**config.mk**
```make
export PLATFORM = ihp-sg13g2
export DESIGN_NAME = op_sequencer
export DESIGN_NICKNAME = d
export VERILOG_FILES = /design/src/rtl/op_sequencer.sv
export SDC_FILE = /design/constraint.sdc
export NUM_CORES = 1
export LEC_CHECK = 0
export BUFFER_PORTS_ARGS = -buffer_cell sg13g2_buf_4
export CAP_MARGIN = 20
export CELL_PAD_IN_SITES_DETAIL_PLACEMENT = 1
export CELL_PAD_IN_SITES_GLOBAL_PLACEMENT = 1
export CORE_MARGIN = 30
export CORE_UTILIZATION = 46
export CTS_CLUSTER_DIAMETER = 100
export CTS_CLUSTER_SIZE = 8
export DETAILED_ROUTE_END_ITERATION = 8
export GPL_ROUTABILITY_DRIVEN = 0
export PLACE_DENSITY = 0.92
export SLEW_MARGIN = 30
export SYNTH_ARGS = -nofsm -noshare
export SYNTH_HDL_FRONTEND = slang
export SYNTH_SLANG_ARGS = --single-unit
```
**constraint.sdc**
```tcl
create_clock -name clk -period 1.6 [get_ports clk]
set_clock_uncertainty 0.05 [all_clocks]
set_input_delay 0.16 -clock clk [delete_from_list [all_inputs] [get_ports clk]]
set_output_delay 0.16 -clock clk [all_outputs]
set_load 0.1 [all_outputs]
```
**src/rtl/op_sequencer.sv**
```systemverilog
// op_sequencer: programmable ALU/shifter op sequencer.
// Steps through a writable NUM_STEPS-entry {alu_op, shift_op} table and repeats it
// loop_count times (0 = until abort). Provides start/busy/done handshake, stall and abort.
// Optional feature macro: OPSEQ_CFG_READBACK_EN adds the combinational cfg_rdata port.
module op_sequencer #(
  parameter int unsigned NUM_STEPS  = 4,
  parameter int unsigned ALU_OP_W   = 4,
  parameter int unsigned SHIFT_OP_W = 2,
  parameter int unsigned LOOP_W     = 8,
  localparam int unsigned SW        = $clog2(NUM_STEPS)
) (
  input  logic                  clk,
  input  logic                  reset,
  input  logic                  start,
  input  logic [LOOP_W-1:0]     loop_count,
  input  logic                  stall,
  input  logic                  abort,
  input  logic                  cfg_we,
  input  logic [SW-1:0]         cfg_addr,
  input  logic [ALU_OP_W-1:0]   cfg_alu_op,
  input  logic [SHIFT_OP_W-1:0] cfg_shift_op,
  output logic [ALU_OP_W-1:0]   alu_op,
  output logic [SHIFT_OP_W-1:0] shift_op,
  output logic                  op_valid,
  output logic [SW-1:0]         step,
  output logic [LOOP_W-1:0]     loop_idx,
  output logic                  busy,
  output logic                  done
`ifdef OPSEQ_CFG_READBACK_EN
  ,
  output logic [ALU_OP_W+SHIFT_OP_W-1:0] cfg_rdata
`endif
);

  typedef enum logic [1:0] {StIdle, StRun, StDone} state_e;

  state_e              state_q, state_d;
  logic [SW-1:0]       step_q, step_d;
  logic [LOOP_W-1:0]   loop_idx_q, loop_idx_d;
  logic [LOOP_W-1:0]   loop_cnt_q, loop_cnt_d;

  logic [ALU_OP_W-1:0]   tbl_alu_q [NUM_STEPS];
  logic [SHIFT_OP_W-1:0] tbl_sh_q  [NUM_STEPS];

  logic addr_ok;
  logic cfg_hit;

  // Non-power-of-two depths leave unused addresses; those are ignored.
  assign addr_ok = (32'(cfg_addr) < NUM_STEPS);
  assign cfg_hit = (state_q == StIdle) && cfg_we && addr_ok;

  // State, step, pass counter and latched loop_count registers.
  always_ff @(posedge clk or posedge reset) begin
    if (reset) begin
      state_q    <= StIdle;
      step_q     <= '0;
      loop_idx_q <= '0;
      loop_cnt_q <= '0;
    end else begin
      state_q    <= state_d;
      step_q     <= step_d;
      loop_idx_q <= loop_idx_d;
      loop_cnt_q <= loop_cnt_d;
    end
  end

  // Op table: reset restores the identity sequence; writes only land while idle.
  always_ff @(posedge clk or posedge reset) begin
    if (reset) begin
      for (int i = 0; i < int'(NUM_STEPS); i++) begin
        tbl_alu_q[i] <= ALU_OP_W'(i);
        tbl_sh_q[i]  <= SHIFT_OP_W'(i);
      end
    end else if (cfg_hit) begin
      tbl_alu_q[cfg_addr] <= cfg_alu_op;
      tbl_sh_q[cfg_addr]  <= cfg_shift_op;
    end
  end

  // Next-state: abort beats stall, stall beats advance/completion.
  always_comb begin
    state_d    = state_q;
    step_d     = step_q;
    loop_idx_d = loop_idx_q;
    loop_cnt_d = loop_cnt_q;
    unique case (state_q)
      StIdle: begin
        if (start) begin
          state_d    = StRun;
          step_d     = '0;
          loop_idx_d = '0;
          loop_cnt_d = loop_count;
        end
      end
      StRun: begin
        if (abort) begin
          state_d = StIdle;
        end else if (!stall) begin
          if (step_q == SW'(NUM_STEPS - 1)) begin
            step_d     = '0;
            loop_idx_d = loop_idx_q + LOOP_W'(1);
            if ((loop_cnt_q != '0) && (loop_idx_d == loop_cnt_q)) begin
              state_d = StDone;
            end
          end else begin
            step_d = step_q + SW'(1);
          end
        end
      end
      StDone: begin
        state_d = StIdle;
      end
      default: begin
        state_d = StIdle;
      end
    endcase
  end

  // Outputs decode from state/step/table; idle and done present the all-ones NOP.
  always_comb begin
    busy     = (state_q == StRun);
    done     = (state_q == StDone);
    op_valid = busy && !stall;
    step     = step_q;
    loop_idx = loop_idx_q;
    alu_op   = '1;
    shift_op = '0;
    if (busy) begin
      alu_op   = tbl_alu_q[step_q];
      shift_op = tbl_sh_q[step_q];
    end
  end

`ifdef OPSEQ_CFG_READBACK_EN
  // Readback of the addressed table entry, zero when out of range.
  always_comb begin
    cfg_rdata = '0;
    if (addr_ok) begin
      cfg_rdata = {tbl_alu_q[cfg_addr], tbl_sh_q[cfg_addr]};
    end
  end
`endif

endmodule

```
**ihp-sg13g2_excerpts/config.mk**
```make
# Some lines of ihp-sg13g2/config.mk
# A value set with ?= is a default, which the design's own settings replace.
export DONT_USE_CELLS += \
sg13g2_lgcp_1 \
sg13g2_sighold \
sg13g2_slgcp_1 \
sg13g2_dfrbp_2
export IO_PLACER_V ?= Metal2
export IO_PLACER_H ?= Metal3
export CORE_MARGIN ?= 17.5
export PLACE_DENSITY ?= 0.65
export MIN_ROUTING_LAYER    ?= Metal2
export MAX_ROUTING_LAYER    ?= Metal5
```
**ihp-sg13g2_excerpts/tech.lef**
```lef
# Some lines of ihp-sg13g2/lef/sg13g2_tech.lef
LAYER Metal1
  TYPE ROUTING ;
  DIRECTION HORIZONTAL ;
  PITCH 0.42 ;
  WIDTH 0.16 ;
END Metal1
LAYER Metal2
  TYPE ROUTING ;
  DIRECTION VERTICAL ;
  PITCH 0.48 ;
  WIDTH 0.20 ;
END Metal2
LAYER Metal3
  TYPE ROUTING ;
  DIRECTION HORIZONTAL ;
  PITCH 0.42 ;
  WIDTH 0.20 ;
END Metal3
LAYER Metal4
  TYPE ROUTING ;
  DIRECTION VERTICAL ;
  PITCH 0.48 ;
  WIDTH 0.20 ;
END Metal4
LAYER Metal5
  TYPE ROUTING ;
  DIRECTION HORIZONTAL ;
  PITCH 0.42 ;
  WIDTH 0.20 ;
END Metal5
# Some lines of ihp-sg13g2/lef/sg13g2_stdcell.lef
SITE CoreSite
  CLASS CORE ;
  SIZE 0.48 BY 3.78 ;
END CoreSite
```
**ihp-sg13g2_excerpts/setRC.tcl**
```tcl
# Some lines of ihp-sg13g2/setRC.tcl
# kohm/um and pF/um, for estimates until the routed wires are extracted.
set_layer_rc -layer Metal2 -resistance 2.53519E-03 -capacitance 1.69121E-04
set_layer_rc -layer Metal3 -resistance 1.54329E-03 -capacitance 1.82832E-04
set_layer_rc -layer Metal4 -resistance 6.31424E-04 -capacitance 1.66454E-04
set_layer_rc -layer Metal5 -resistance 6.84051E-04 -capacitance 8.57431E-05
set_wire_rc -signal -resistance 2.07259E-03 -capacitance 1.73072E-04
set_wire_rc -clock -resistance 2.48603E-03 -capacitance 1.44812E-04
```
**ihp-sg13g2_excerpts/cells.lib**
```liberty
/* Parts of the Liberty data used for synthesis and timing (excerpt, values as in the source).
   Cells: for some kinds of gate, the type with the most total area after synthesis of the first
   run. Some cells of the worst setup path after layout of the first run are included. Some of that
   path's arcs have their delay table, in full. Of an arc's conditions, only those that set its
   delay on the path are kept. Other cells, attributes and tables are omitted. */
/* ihp-sg13g2/lib/sg13g2_stdcell_typ_1p20V_25C.lib */
library (sg13g2_stdcell_typ_1p20V_25C) {
  delay_model : table_lookup;
  capacitive_load_unit (1,pf);
  leakage_power_unit : "1pW";
  time_unit : "1ns";
  voltage_unit : "1V";
  input_threshold_pct_fall : 50;
  input_threshold_pct_rise : 50;
  nom_temperature : 25;
  nom_voltage : 1.2;
  output_threshold_pct_fall : 50;
  output_threshold_pct_rise : 50;
  slew_lower_threshold_pct_fall : 20;
  slew_lower_threshold_pct_rise : 20;
  slew_upper_threshold_pct_fall : 80;
  slew_upper_threshold_pct_rise : 80;
  operating_conditions (sg13g2_stdcell_typ_1p20V_25C) {
    process : 1;
    temperature : 25;
    voltage : 1.2;
  }
  lu_table_template (TIMING_DELAY_7x7ds1) {
    variable_1 : input_net_transition;
    variable_2 : total_output_net_capacitance;
  }
  cell (sg13g2_buf_4) {
    area : 14.5152;
    pin (X) {
      direction : "output";
      function : "A";
      timing () {
        related_pin : "A";
        timing_sense : positive_unate;
        timing_type : combinational;
        cell_rise (TIMING_DELAY_7x7ds1) {
          index_1 ("0.0186, 0.0966, 0.174, 0.3294, 0.6408, 1.263, 2.5074");
          index_2 ("0.001, 0.0936, 0.156, 0.2592, 0.432, 0.72, 1.2");
          values ( \
            "0.0708627, 0.146472, 0.190494, 0.262318, 0.382614, 0.582578, 0.915767", \
            "0.112562, 0.189354, 0.233147, 0.305124, 0.425221, 0.625319, 0.958699", \
            "0.142069, 0.221334, 0.264958, 0.336668, 0.456993, 0.657009, 0.989728", \
            "0.186016, 0.270647, 0.313167, 0.384914, 0.504516, 0.704125, 1.03711", \
            "0.250398, 0.343617, 0.387176, 0.458528, 0.576566, 0.774763, 1.10751", \
            "0.343592, 0.452729, 0.497676, 0.567669, 0.685707, 0.882699, 1.21466", \
            "0.476174, 0.609273, 0.659483, 0.731131, 0.84833, 1.04444, 1.3752" \
          );
        }
      }
    }
    pin (A) {
      direction : "input";
      capacitance : 0.00370215;
    }
  }
  cell (sg13g2_dfrbpq_1) {
    area : 48.9888;
    cell_leakage_power : 510.516;
    pin (Q) {
      direction : "output";
      function : "IQ";
    }
    pin (CLK) {
      direction : "input";
      capacitance : 0.00276968;
    }
    pin (D) {
      direction : "input";
      capacitance : 0.00141962;
    }
    pin (RESET_B) {
      direction : "input";
      capacitance : 0.00508666;
    }
    ff (IQ,IQN) {
      clear : "RESET_B'";
      clocked_on : "CLK";
      next_state : "D";
    }
  }
  cell (sg13g2_mux2_1) {
    area : 18.144;
    cell_leakage_power : 246.339;
    pin (X) {
      direction : "output";
      function : "(!S*A0)+(S*A1)";
    }
    pin (A0) {
      direction : "input";
      capacitance : 0.00278055;
    }
    pin (A1) {
      direction : "input";
      capacitance : 0.00288461;
    }
    pin (S) {
      direction : "input";
      capacitance : 0.00505031;
    }
  }
  cell (sg13g2_mux4_1) {
    area : 38.1024;
    pin (X) {
      direction : "output";
      function : "(A0*(!S0*!S1))+(A1*(S0*!S1))+(A2*(!S0*S1))+(A3*(S0*S1))";
      timing () {
        related_pin : "S0";
        timing_sense : negative_unate;
        timing_type : combinational;
        when : "(A2 * !A3 * S1)";
        cell_fall (TIMING_DELAY_7x7ds1) {
          index_1 ("0.0186, 0.0966, 0.174, 0.3294, 0.6408, 1.263, 2.5074");
          index_2 ("0.001, 0.0234, 0.039, 0.0648, 0.108, 0.18, 0.3");
          values ( \
            "0.194835, 0.275779, 0.316005, 0.376246, 0.473544, 0.633285, 0.898353", \
            "0.234428, 0.315231, 0.355565, 0.416041, 0.513167, 0.672991, 0.938279", \
            "0.259685, 0.3404, 0.380296, 0.440952, 0.538142, 0.697789, 0.963171", \
            "0.296848, 0.377372, 0.417106, 0.477745, 0.574825, 0.734406, 0.999884", \
            "0.352369, 0.433161, 0.472763, 0.533236, 0.630368, 0.789764, 1.05485", \
            "0.432988, 0.514317, 0.554269, 0.61458, 0.711835, 0.871289, 1.13639", \
            "0.545097, 0.628162, 0.66899, 0.729649, 0.827378, 0.987331, 1.25271" \
          );
        }
      }
    }
    pin (A0) {
      direction : "input";
      capacitance : 0.0027824;
    }
    pin (A1) {
      direction : "input";
      capacitance : 0.00275974;
    }
    pin (A2) {
      direction : "input";
      capacitance : 0.00278105;
    }
    pin (A3) {
      direction : "input";
      capacitance : 0.00284281;
    }
    pin (S0) {
      direction : "input";
      capacitance : 0.00824878;
    }
    pin (S1) {
      direction : "input";
      capacitance : 0.00501805;
    }
  }
  cell (sg13g2_nand2_1) {
    area : 7.2576;
    cell_leakage_power : 81.2456;
    pin (Y) {
      direction : "output";
      function : "!(A*B)";
    }
    pin (A) {
      direction : "input";
      capacitance : 0.00288593;
    }
    pin (B) {
      direction : "input";
      capacitance : 0.00297812;
    }
  }
  cell (sg13g2_o21ai_1) {
    area : 9.072;
    cell_leakage_power : 126.64;
    pin (Y) {
      direction : "output";
      function : "!((A1+A2)*B1)";
    }
    pin (A1) {
      direction : "input";
      capacitance : 0.00337155;
    }
    pin (A2) {
      direction : "input";
      capacitance : 0.0033406;
    }
    pin (B1) {
      direction : "input";
      capacitance : 0.00320963;
    }
  }
  cell (sg13g2_xnor2_1) {
    area : 14.5152;
    cell_leakage_power : 194.767;
    pin (Y) {
      direction : "output";
      function : "!(A^B)";
    }
    pin (A) {
      direction : "input";
      capacitance : 0.00562179;
    }
    pin (B) {
      direction : "input";
      capacitance : 0.00508831;
    }
  }
}
```
; After elaboration in Yosys (flattened, before gate mapping)
; Index checks and enable logic that the tools add are counted.
; Widths: inputs -> output; s select.
[totals]
ff_bits = 44
out_inout_bits = 19
word_cells = 72
[op_classes]
n_addsub = 2
order_cmp = 3
eq_ne = 11
mux = 30
bitwise_logic = 2
n_reduce_logical = 12
[op_table]
columns = op, count
row1 = $mux 8, 4
row2 = $mux 2, 13
row3 = $bwmux 16, 1
row4 = $mux 4, 4
row5 = $pmux 8 s2, 1
row6 = $add 8x1->8 const B, 1
row7 = $bmux 4 s2, 1
row8 = $bwmux 8, 1
row9 = $demux 4 s2, 1
row10 = $eq 8x8->1, 1
row11 = $pmux 2 s2, 2
row12 = $reduce_and 4->1, 2
row13 = $reduce_bool 8->1, 1
row14 = $ge 3x3->1 const B, 2
row15 = $ne 2x2->1 const B, 3
row16 = $ne 3x2->1 const B, 2
row17 = $not 2->3, 2
row18 = $reduce_and 5->1, 1
row19 = $bmux 2 s2, 1
row20 = $demux 2 s2, 1
row21 = $eq 2x2->1 const B, 2
row22 = $logic_and 1x1->1, 4
row23 = $lt 3x1->1 const B, 1
row24 = $ne 3x3->1 const B, 1
row25 = other kinds (7), 7

; Logic depth before layout (Yosys ltp)
; Gate-level depths: netlist of the first run.
[depth]
depth_word = 8
ltp_mapped = 8
mapped_depth_nobuf = 6

; Least setup slack after synthesis of the first run
; OpenSTA, ideal clock, no wires.
[synth_timing]
path_type = register -> output
start = register step_q[0] (netlist: step[0])
end = output shift_op[1]
arrival_time_ps = 1679
required_ps = 1390
path_slack_ps = -289
stages_incl_launch_ff = 4
path_cell_list = dfrbpq_1 -> buf_1 -> mux4_1 -> nor2_1
[synth_via]
elab_chain_cells = 5
[synth_lines]
columns = item, line_no
row1 = start: declaration, 38  ; logic [SW-1:0] step_q, step_d;
row2 = start signal: assignment, 61  ; step_q <= step_d;
row3 = $not 2->3 (implied by the code), 130  ; shift_op = tbl_sh_q[step_q];
row4 = $bmux 2 s2, 130
row5 = $mux 2 (implied by the code) (2 in a row), 130
row6 = $mux 2, 128  ; if (busy) begin
row7 = end: declaration, 23  ; output logic [SHIFT_OP_W-1:0] shift_op,
; Every way passes these cells. The select of a mux whose other input is x is not followed.

; Worst setup path after layout of the first run
[layout_timing]
start = register step_q[1] (netlist: step[1])
end = output shift_op[0]
; The elaborated chain is that of the path after synthesis.

; Cells and area after synthesis of the first run, for the excerpt's cell types
[synth_cell_usage]
columns = cell, count, total_area_um2
row1 = dfrbpq_1, 44, 2155.5
row2 = mux2_1, 21, 381.0
row3 = o21ai_1, 27, 244.9
row4 = mux4_1, 6, 228.6
row5 = nand2_1, 27, 196.0
row6 = xnor2_1, 9, 130.6
row7 = buf_4, 1, 14.5
row8 = types not in the excerpt (26), 87, 843.5
row9 = total, 222, 4194.7

; Cell delays on the worst setup path of the routed design of the first run
; Extracted parasitics: loads include the wires, and delays are computed at the effective capacitance, not at the whole load.
[layout_launch]
path_type = register -> output
launch_clk_at_ns = 0.2254
[layout_arcs]
columns = cell, pins, edges, input_wire_delay_ns, in_slew_ns, load_cap_pF, cell_delay_ns
row1 = dfrbpq_2, CLK -> Q, rise -> rise, 0.0000, 0.0408, 0.0454, 0.2473
row2 = buf_1, A -> X, rise -> rise, 0.0006, 0.1017, 0.0379, 0.1911
row3 = mux4_1, S0 -> X, rise -> fall, 0.0005, 0.1601, 0.0079, 0.2798
row4 = nor2_2, B -> Y, fall -> rise, 0.0001, 0.0528, 0.0079, 0.0627
row5 = buf_4, A -> X, rise -> rise, 0.0002, 0.0566, 0.1042, 0.1732
[layout_path_end]
arrival_time_ns = 1.1836
required_ns = 1.3900
path_slack_ns = 0.2064

==> results of run 1 <==
logic make-up after synthesis:
group	Yosys count	synth area share
flops	44	0.514
compound gates	41	0.0947
mux	28	0.150
buf+inv	26	0.0541
xor+xnor	10	0.0346
simple gates	73	0.153
registers in the layout, summed over array words and instances (netlist names):
name / count
tbl_alu_q: 16
loop_cnt_q: 8
loop_idx: 8
tbl_sh_q: 8
state_q: 2
step: 2
synthesized netlist by cell type, types with 2 or more instances:
library cell,n,share of area
nand4_1,5,0.013
a21o_1,2,0.0061
nor2_1,14,0.024
a21oi_1,6,0.013
inv_1,14,0.018
nor3_2,2,0.0078
nand3_1,4,0.0087
dfrbpq_1,44,0.51
mux4_1,6,0.055
xnor2_1,9,0.031
mux2_1,21,0.091
a22oi_1,4,0.010
nor2_2,2,0.0052
nand2b_1,7,0.015
nor2b_1,3,0.0065
a221oi_1,2,0.0069
buf_1,8,0.014
o21ai_1,27,0.058
nand2_1,27,0.047
or3_1,2,0.0061
power groups by stage:
| stage | logic, W | clock network [W] | registers (W) |
|---|---|---|---|
| 2_1_floorplan | 0.000610 | 0 | 0.00192 |
| 3_3_place_gp | 0.000837 | 0 | 0.00190 |
| 3_5_place_dp | 0.000856 | 0 | 0.00191 |
| 4_1_cts | 0.000859 | 0.000495 | 0.00190 |
| 5_1_grt | 0.000902 | 0.000528 | 0.00191 |
| 6_report | 0.000846 | 0.000485 | 0.00189 |
metal layers:
metal / global-route usage / vias up / routed length, microns
Metal5: 0 / - / 14
Metal4: 0 / 2 / 80
Metal3: 0.0699 / 31 / 3400
Metal2: 0.135 / 795 / 5060
Metal1: - / 929 / -
worst paths after layout:
path | endpoint | start | slack, ns
worst max-delay path | shift_op[0] | step[1] | 0.21
worst min-delay path | tbl_sh_q[0] | cfg_shift_op[0] | 0.04
worst max register to register | state_q[0] | loop_idx[2] | 0.25
worst min register to register | tbl_sh_q[0] | tbl_sh_q[0] | 0.24
max in group asynchronous | loop_idx[4] | reset | 0.94
min in group asynchronous | tbl_sh_q[7] | reset | 0.19
through the flow:
step                area, sq um  instances  hold slack (ns)  power (W)  setup WS (ns)
floorplan                  4210        222            0.191    0.00253       0.000408
global placement           4770        268            0.222    0.00274          0.337
detailed placement         4770        268            0.232    0.00277          0.286
CTS                        4950        284           0.0384    0.00325          0.172
global route               4950        284           0.0312    0.00334          0.135
finish                     4950        284           0.0428    0.00322          0.206
final cells by class:
type | count | area (sq um)
clock buffer | 12 | 152
clock inverter | 4 | 21.8
fill | 585 | 4040
inverter | 14 | 76.2
multi-input combinational | 152 | 1820
sequential | 44 | 2160
timing repair buffer | 58 | 717
==> results.yml, run 1 <==
run_status:
  status: "finished, final reports clean"
clock_tree:
  cts-hold-fix-buffers: 0
  insertion_delay_ns: 0.23
  htree_levels: 3
  clock_sinks: 44
  ctsResizeCount: 0
  cts_root_buf: "buf_4"
  cts_buffers: 9
  clk_pin_slew_ns: 0.04
  cts_tree: "built"
  cts_setup_buffers: 0
  clk_path_buf_depth: 2
route:
  routedWlPerCell_microns: 30.1
  wl_mm: 8.56
  drtAntennaViolNets: 0
  drcViolationCount: 0
  vias: 1757
  drtIter0Drc: 130
  vias_per_cell: 6.19
  drt-pass1-iter-count: 4
placement:
  portBuffers: 40
  dp.final_hpwl_mm: 6.96
layout:
  fin_nets: 301
  diodes: 0
  final_common_cell: "buf_4"
  area_growth_pct: 17.9
  final_cell_mix: "49 x buf_4, 42 x dfrbpq_1, 27 x nand2_1, 27 x o21ai_1, 21 x mux2_1"
  layout-drive-gt1-share: 0.218
  final_util: 0.551
floorplan:
  die_width_microns: 155
  coreArea_sq_um: 8980
  die_y_microns: 155
  die_area_sq_um: 24200
  num_rows: 25
  ios: 41
  start_util: 0.467
  taps: 0
worst_setup_path:
  critPathCaptureType: "output port"
  r2r_cells: 5
  crit_type: "reg2out"
  critical_path.max_stage_delay_ns: 0.28
  path_cells: "buf_1 -> mux4_1 -> nor2_2 -> buf_4"
  cp.depth: 4
  crit_slowest_cell: "mux4_1"
  worstPathMaxFanout: 8
  cp_num_buf_inv: 2
  cpLargestDelayFamily: "buffers and inverters"
  arrival_ns: 1.18
  critPathRequiredTime_ns: 1.39
  crit_path_start_kind: "flop"
global_routing:
  grt_max_degree: 9
  grt_use_total: 0.0494
  antenna_found_initial: 0
  grt_pass1_wl_mm: 13.2
  grt_remaining_overflow: 0
  grt_pass1_vias: 1921
synth:
  synth_top_flop_cell: "dfrbpq_1"
  yosysSeqAreaShare: 0.514
  netlist-cell-type-count: 33
  synth_fp_nets: 244
  ys_seq_elements: 44
  avgSynthCellArea_sq_um: 18.9
  yosys_warnings: 1
  synthCells: 222
  netlist_area_sq_um: 4190
timing:
  rsz0062_at_grt: "false"
  finalCriticalPeriod_ns: 1.39
  min_period_over_period: 0.871
  drv_fanout: 0
  finalSetupViolCount: 0
  slew_viol_final: 0
  fmax_mhz: 718
  relSlewSlack: 0.882
  worst_pin_slew_ns: 0.295
  finalHoldViolCount: 0
  totalNegativeSetupSlack_ns: 0
min_path:
  worstHoldPathType: "in2reg"
  hold_depth: 2
pwr:
  p_comb_frac: 0.262
  seq_power_share: 0.587
  ir_worst_vdd_mv: 5.71
  p_int_w: 0.00238
  p_leak_nw: 254
  p_clk_frac: 0.150
  powerDensity_nw_per_um2: 652
  swShare: 0.262
  p_sw_w: 0.000846
job:
  cap_violations: 0
No activity file was read; power rests on OpenSTA's default activity.
==> inputs of run 2 (changes only) <==
HOLD_SLACK_MARGIN = 0.06   (was not set)
==> run 2 against run 1 <==
Net effect:
- clock power increased by 1%
- register-to-register slack got worse by 0.03 ns
- critical path depth unchanged
- sequential share of layout area decreased by 1.5 points
- hold slack improved by 0.033 ns
- sequential power about the same
- global-route usage increased by 0.13 points
- via count increased by 4.4%
- critical path type unchanged
- critical endpoint unchanged
- largest power group unchanged
==> results.yml, run 2 (synthesized netlist as in run 1, its figures left out) <==
timing:
  finalSetupViolCount: 0
  drv_fanout: 0
  totalNegativeSetupSlack_ns: 0
  finalCriticalPeriod_ns: 1.39
  fmax_mhz: 719
  rsz0062_at_grt: "false"
  slew_viol_final: 0
  finalHoldViolCount: 0
  min_period_over_period: 0.870
  setup_slack_ns: 0.209
  worst_pin_slew_ns: 0.318
  relSlewSlack: 0.873
worst_setup_path:
  worstPathMaxFanout: 8
  crit_path_start_kind: "flop"
  path_cells: "buf_1 -> mux4_1 -> nor2_2 -> buf_4"
  crit_slowest_cell: "mux4_1"
  arrival_ns: 1.18
  r2r_slack_ns: 0.22
  critPathRequiredTime_ns: 1.39
  r2r-start: "loop_idx[2]"
  crit_type: "reg2out"
  critical_path.max_stage_delay_ns: 0.28
  r2r_cells: 5
  crit_path_start: "step[1]"
  critPathCaptureType: "output port"
  r2r-end: "state_q[0]"
pwr:
  ir_worst_vdd_mv: 5.70
  powerDensity_nw_per_um2: 634
  p_leak_nw: 246
placement:
  dp_slack_ns: 0.286
  portBuffers: 40
  dp.final_hpwl_mm: 6.96
global_routing:
  grt_pass1_wl_mm: 13.5
  grt_max_degree: 9
  antenna_found_initial: 0
  grt_pass1_vias: 1956
  grt_use_total: 0.0507
  grt_remaining_overflow: 0
floorplan:
  die_area_sq_um: 24200
  die_width_microns: 155
  taps: 0
  num_rows: 25
  die_y_microns: 155
  ios: 41
  coreArea_sq_um: 8980
  start_util: 0.467
run_status:
  status: "finished, final reports clean"
job:
  cap_violations: 0
route:
  routedWlPerCell_microns: 30.5
  wl_mm: 9.00
  drt-pass1-iter-count: 4
  vias: 1834
  drcViolationCount: 0
  drtIter0Drc: 126
  drtAntennaViolNets: 0
  vias_per_cell: 6.22
layout:
  diodes: 0
  fin_nets: 312
  largest_reg_flops: 16
  fill_cells: 573
  regMostFlops: "tbl_alu_q"
  final_cell_mix: "49 x buf_4, 42 x dfrbpq_1, 27 x nand2_1, 27 x o21ai_1, 21 x mux2_1"
  area_growth_pct: 22.2
  final_common_cell: "buf_4"
  layout-drive-gt1-share: 0.210
  final_util: 0.571
clock_tree:
  cts_tree: "built"
  cts_root_buf: "buf_4"
  clk_path_buf_depth: 2
  ctsResizeCount: 0
  clock_sinks: 44
  clk_pin_slew_ns: 0.04
  insertion_delay_ns: 0.23
  htree_levels: 3
  cts_buffers: 9
min_path:
  worstHoldPathType: "in2reg"
  hold_path_startpoint: "loop_count[7]"
  worstHoldEndpoint: "loop_cnt_q[7]"
  hold_depth: 2
## run 2: cell types whose count changed in the layout (fill, tap and decap cells not counted), sizes merged
cell         before  now
dlygate4sd3       0   11
## run 2: metal layers
metal / up-vias / global-route usage / wire length (microns)
Metal5: - / 0 / 0
Metal4: 0 / 0.00113 / 195
Metal3: 36 / 0.0724 / 3590
Metal2: 851 / 0.137 / 5210
Metal1: 947 / - / -
## run 2: critical path: cells and delay by family, from the launching register on
family	cells	cell delay, ns
and+or+nand+nor	1	0.06
buffers and inverters	2	0.36
muxes	1	0.28
DFF	1	0.25
## run 2: repair_timing
item,4_1_cts,5_1_grt
hold endpoints to repair,13,6
hold buffers,5,6
endpoints found under the setup margin,0,0
setup buffers,0,0
## run 2: worst max path at each step
stage	endpoint	slack, ns
floorplan	state_q[0]	0.0004
global placement	state_q[0]	0.34
detailed placement	state_q[0]	0.29
CTS	shift_op[0]	0.17
global route	shift_op[0]	0.13
finish	shift_op[0]	0.21
## run 2: final cells by class
| cell class | instances | area, sq um | share of cell area |
|---|---|---|---|
| clock buffer | 12 | 152 | 0.0297 |
| inverter | 14 | 76.2 | 0.0149 |
| timing repair buffer | 69 | 896 | 0.175 |
| sequential | 44 | 2160 | 0.421 |
| clock inverter | 4 | 21.8 | 0.00425 |
| multi-input combinational | 152 | 1820 | 0.355 |
## run 2: power by group
group	total [W]	switching (W)	internal, W
clock	0.000492	0.000256	0.000235
combinational	0.000866	0.000489	0.000377
sequential	0.00189	0.000114	0.00178
total	0.00325	0.000859	0.00239
## run 2: per-stage QoR
stage	area, sq um	cells	hold WS (ns)	total power (W)
after floorplan	4210	222	0.191	0.00253
after global placement	4770	268	0.222	0.00274
after detailed placement	4770	268	0.232	0.00277
after CTS	5030	289	0.0601	0.00326
after global routing	5130	295	0.0641	0.00336
final	5130	295	0.0758	0.00325
==> inputs of run 3 (changes only) <==
ABC_CLOCK_PERIOD_IN_PS = 1600   (was not set)
PLACE_DENSITY = 0.91   (was 0.92)
==> run 3 against run 2 <==
Net effect:
- cell area rose by 1.0%
- global-route usage is 0.10 points higher
- power increased by 0.49%
- sequential power about the same
- routed wire length rose by 0.44%
- maximum frequency is 1.3% lower
- non-clock buffer count grew 4
- flip-flop and latch count stayed put
- core utilization up 0.59 points
- setup slack worse by 0.019 ns
- final cell count is 1.4% higher
- largest cell class unchanged
==> results.yml, run 3 (synthesized netlist as in run 1, its figures left out) <==
worst_setup_path:
  crit_type: "reg2reg"
  worstPathMaxFanout: 6
  critical_path.max_stage_delay_ns: 0.32
  path_cells: "nand4_1 -> nor3_2 -> xnor2_1 -> a21oi_1 -> and4_1"
  arrival_ns: 1.48
  crit_slowest_cell: "nand4_1"
  crit_path_start_kind: "flop"
  critPathRequiredTime_ns: 1.67
  critPathCaptureType: "flop"
route:
  drtAntennaViolNets: 0
  drt-pass1-iter-count: 4
  drtIter0Drc: 99
  vias: 1879
  wl_mm: 9.04
  routedWlPerCell_microns: 30.2
  vias_per_cell: 6.28
  drcViolationCount: 0
global_routing:
  grt.busiest_layer: "Metal2"
  grt_remaining_overflow: 0
  grt_pass1_vias: 1987
  grt_pass1_wl_mm: 13.9
  antenna_found_initial: 0
  grt_use_total: 0.0517
  use_metal3: 0.0748
  metal4_usage: 0.00113
  metal2_usage: 0.139
  grt_max_degree: 9
floorplan:
  taps: 0
  num_rows: 25
  start_util: 0.467
  ios: 41
  die_y_microns: 155
  die_width_microns: 155
  die_area_sq_um: 24200
  coreArea_sq_um: 8980
layout:
  final_util: 0.577
  diodes: 0
  area_growth_pct: 23.4
  layout-drive-gt1-share: 0.201
  fin_nets: 316
  final_common_cell: "buf_4"
  finalNonFillerCells: 299
  fill_cells: 580
  regMostFlops: "tbl_alu_q"
  final_cell_mix: "49 x buf_4, 42 x dfrbpq_1, 27 x nand2_1, 27 x o21ai_1"
  largest_reg_flops: 16
pwr:
  powerDensity_nw_per_um2: 631
  ir_worst_vdd_mv: 3.71
  p_leak_nw: 242
clock_tree:
  insertion_delay_ns: 0.24
  htree_levels: 3
  cts_buffers: 9
  clk_pin_slew_ns: 0.05
  clock_sinks: 44
  clk_path_buf_depth: 2
  ctsResizeCount: 0
  cts_root_buf: "buf_4"
  cts_tree: "built"
timing:
  min_period_over_period: 0.881
  slew_viol_final: 0
  fmax_mhz: 709
  relSlewSlack: 0.875
  finalHoldViolCount: 0
  rsz0062_at_grt: "false"
  finalSetupViolCount: 0
  totalNegativeSetupSlack_ns: 0
  whs_ns: 0.0874
  worst_pin_slew_ns: 0.313
  drv_fanout: 0
  finalCriticalPeriod_ns: 1.41
run_status:
  status: "finished, final reports clean"
job:
  cap_violations: 0
placement:
  dp.final_hpwl_mm: 6.83
  portBuffers: 40
  dp.cells: 269
min_path:
  worstHoldPathType: "in2reg"
==> run 3: cell count changes in the layout (fill, tap and decap cells not counted), sizes merged <==
cell / change
dlygate4sd3: +3
buf: +1
==> run 3: cell type report <==
type	instances	area, sq um	area share
Clock inverter	4	21.8	0.00420
Inverter	14	76.2	0.0147
Clock buffer	12	152	0.0294
Multi-Input combinational cell	152	1820	0.351
Timing Repair Buffer	73	949	0.183
Sequential cell	44	2160	0.417
==> run 3: per-stage QoR <==
| step | instance area [sq um] | setup slack, ns | power (W) |
|---|---|---|---|
| after floorplan | 4210 | 0.000408 | 0.00253 |
| after CTS | 5050 | 0.187 | 0.00326 |
| after detailed placement | 4780 | 0.254 | 0.00277 |
| after global routing | 5180 | 0.132 | 0.00338 |
| final | 5180 | 0.190 | 0.00327 |
| after global placement | 4780 | 0.335 | 0.00274 |
==> run 3: path summary, 6_finish.rpt <==
| path | cells after the start | to | from | slack, ns |
|---|---|---|---|---|
| max reg2reg | 5 | state_q[1] | loop_idx[3] | 0.19 |
| max | 5 | state_q[1] | loop_idx[3] | 0.19 |
| max in group asynchronous | 4 | step[1] | reset | 0.80 |
| min reg2reg | 2 | tbl_alu_q[0] | tbl_alu_q[0] | 0.24 |
| min | 3 | state_q[1] | abort | 0.09 |
| min in group asynchronous | 2 | loop_idx[6] | reset | 0.22 |
==> run 3: worst max-delay path: cells and delay by family (launching register included) <==
kind             cells  cell delay (ns)
AND/OR/NAND/NOR      3             0.71
flip-flops           1             0.26
XOR/XNOR             1             0.16
AO/OA/AOI/OAI        1             0.11
==> run 3: repair_timing <==
action                                 in CTS  in global routing
endpoints found under the hold margin      12                  8
setup buffers                               0                  0
hold buffers                                6                  8
==> run 3: power by group <==
group / switching, W / total [W] / internal [W]
clock network: 0.000262 / 0.000498 / 0.000235
logic: 0.000499 / 0.000880 / 0.000382
registers: 0.000110 / 0.00189 / 0.00178
total: 0.000870 / 0.00327 / 0.00240
==> run 3: per-layer routing <==
layer / vias up / wire, microns / part of all wire
Metal2: 894 / 5100 / 0.56
Metal4: 0 / 214 / 0.024
Metal3: 27 / 3730 / 0.41
Metal5: - / 0 / 0
Metal1: 958 / - / -
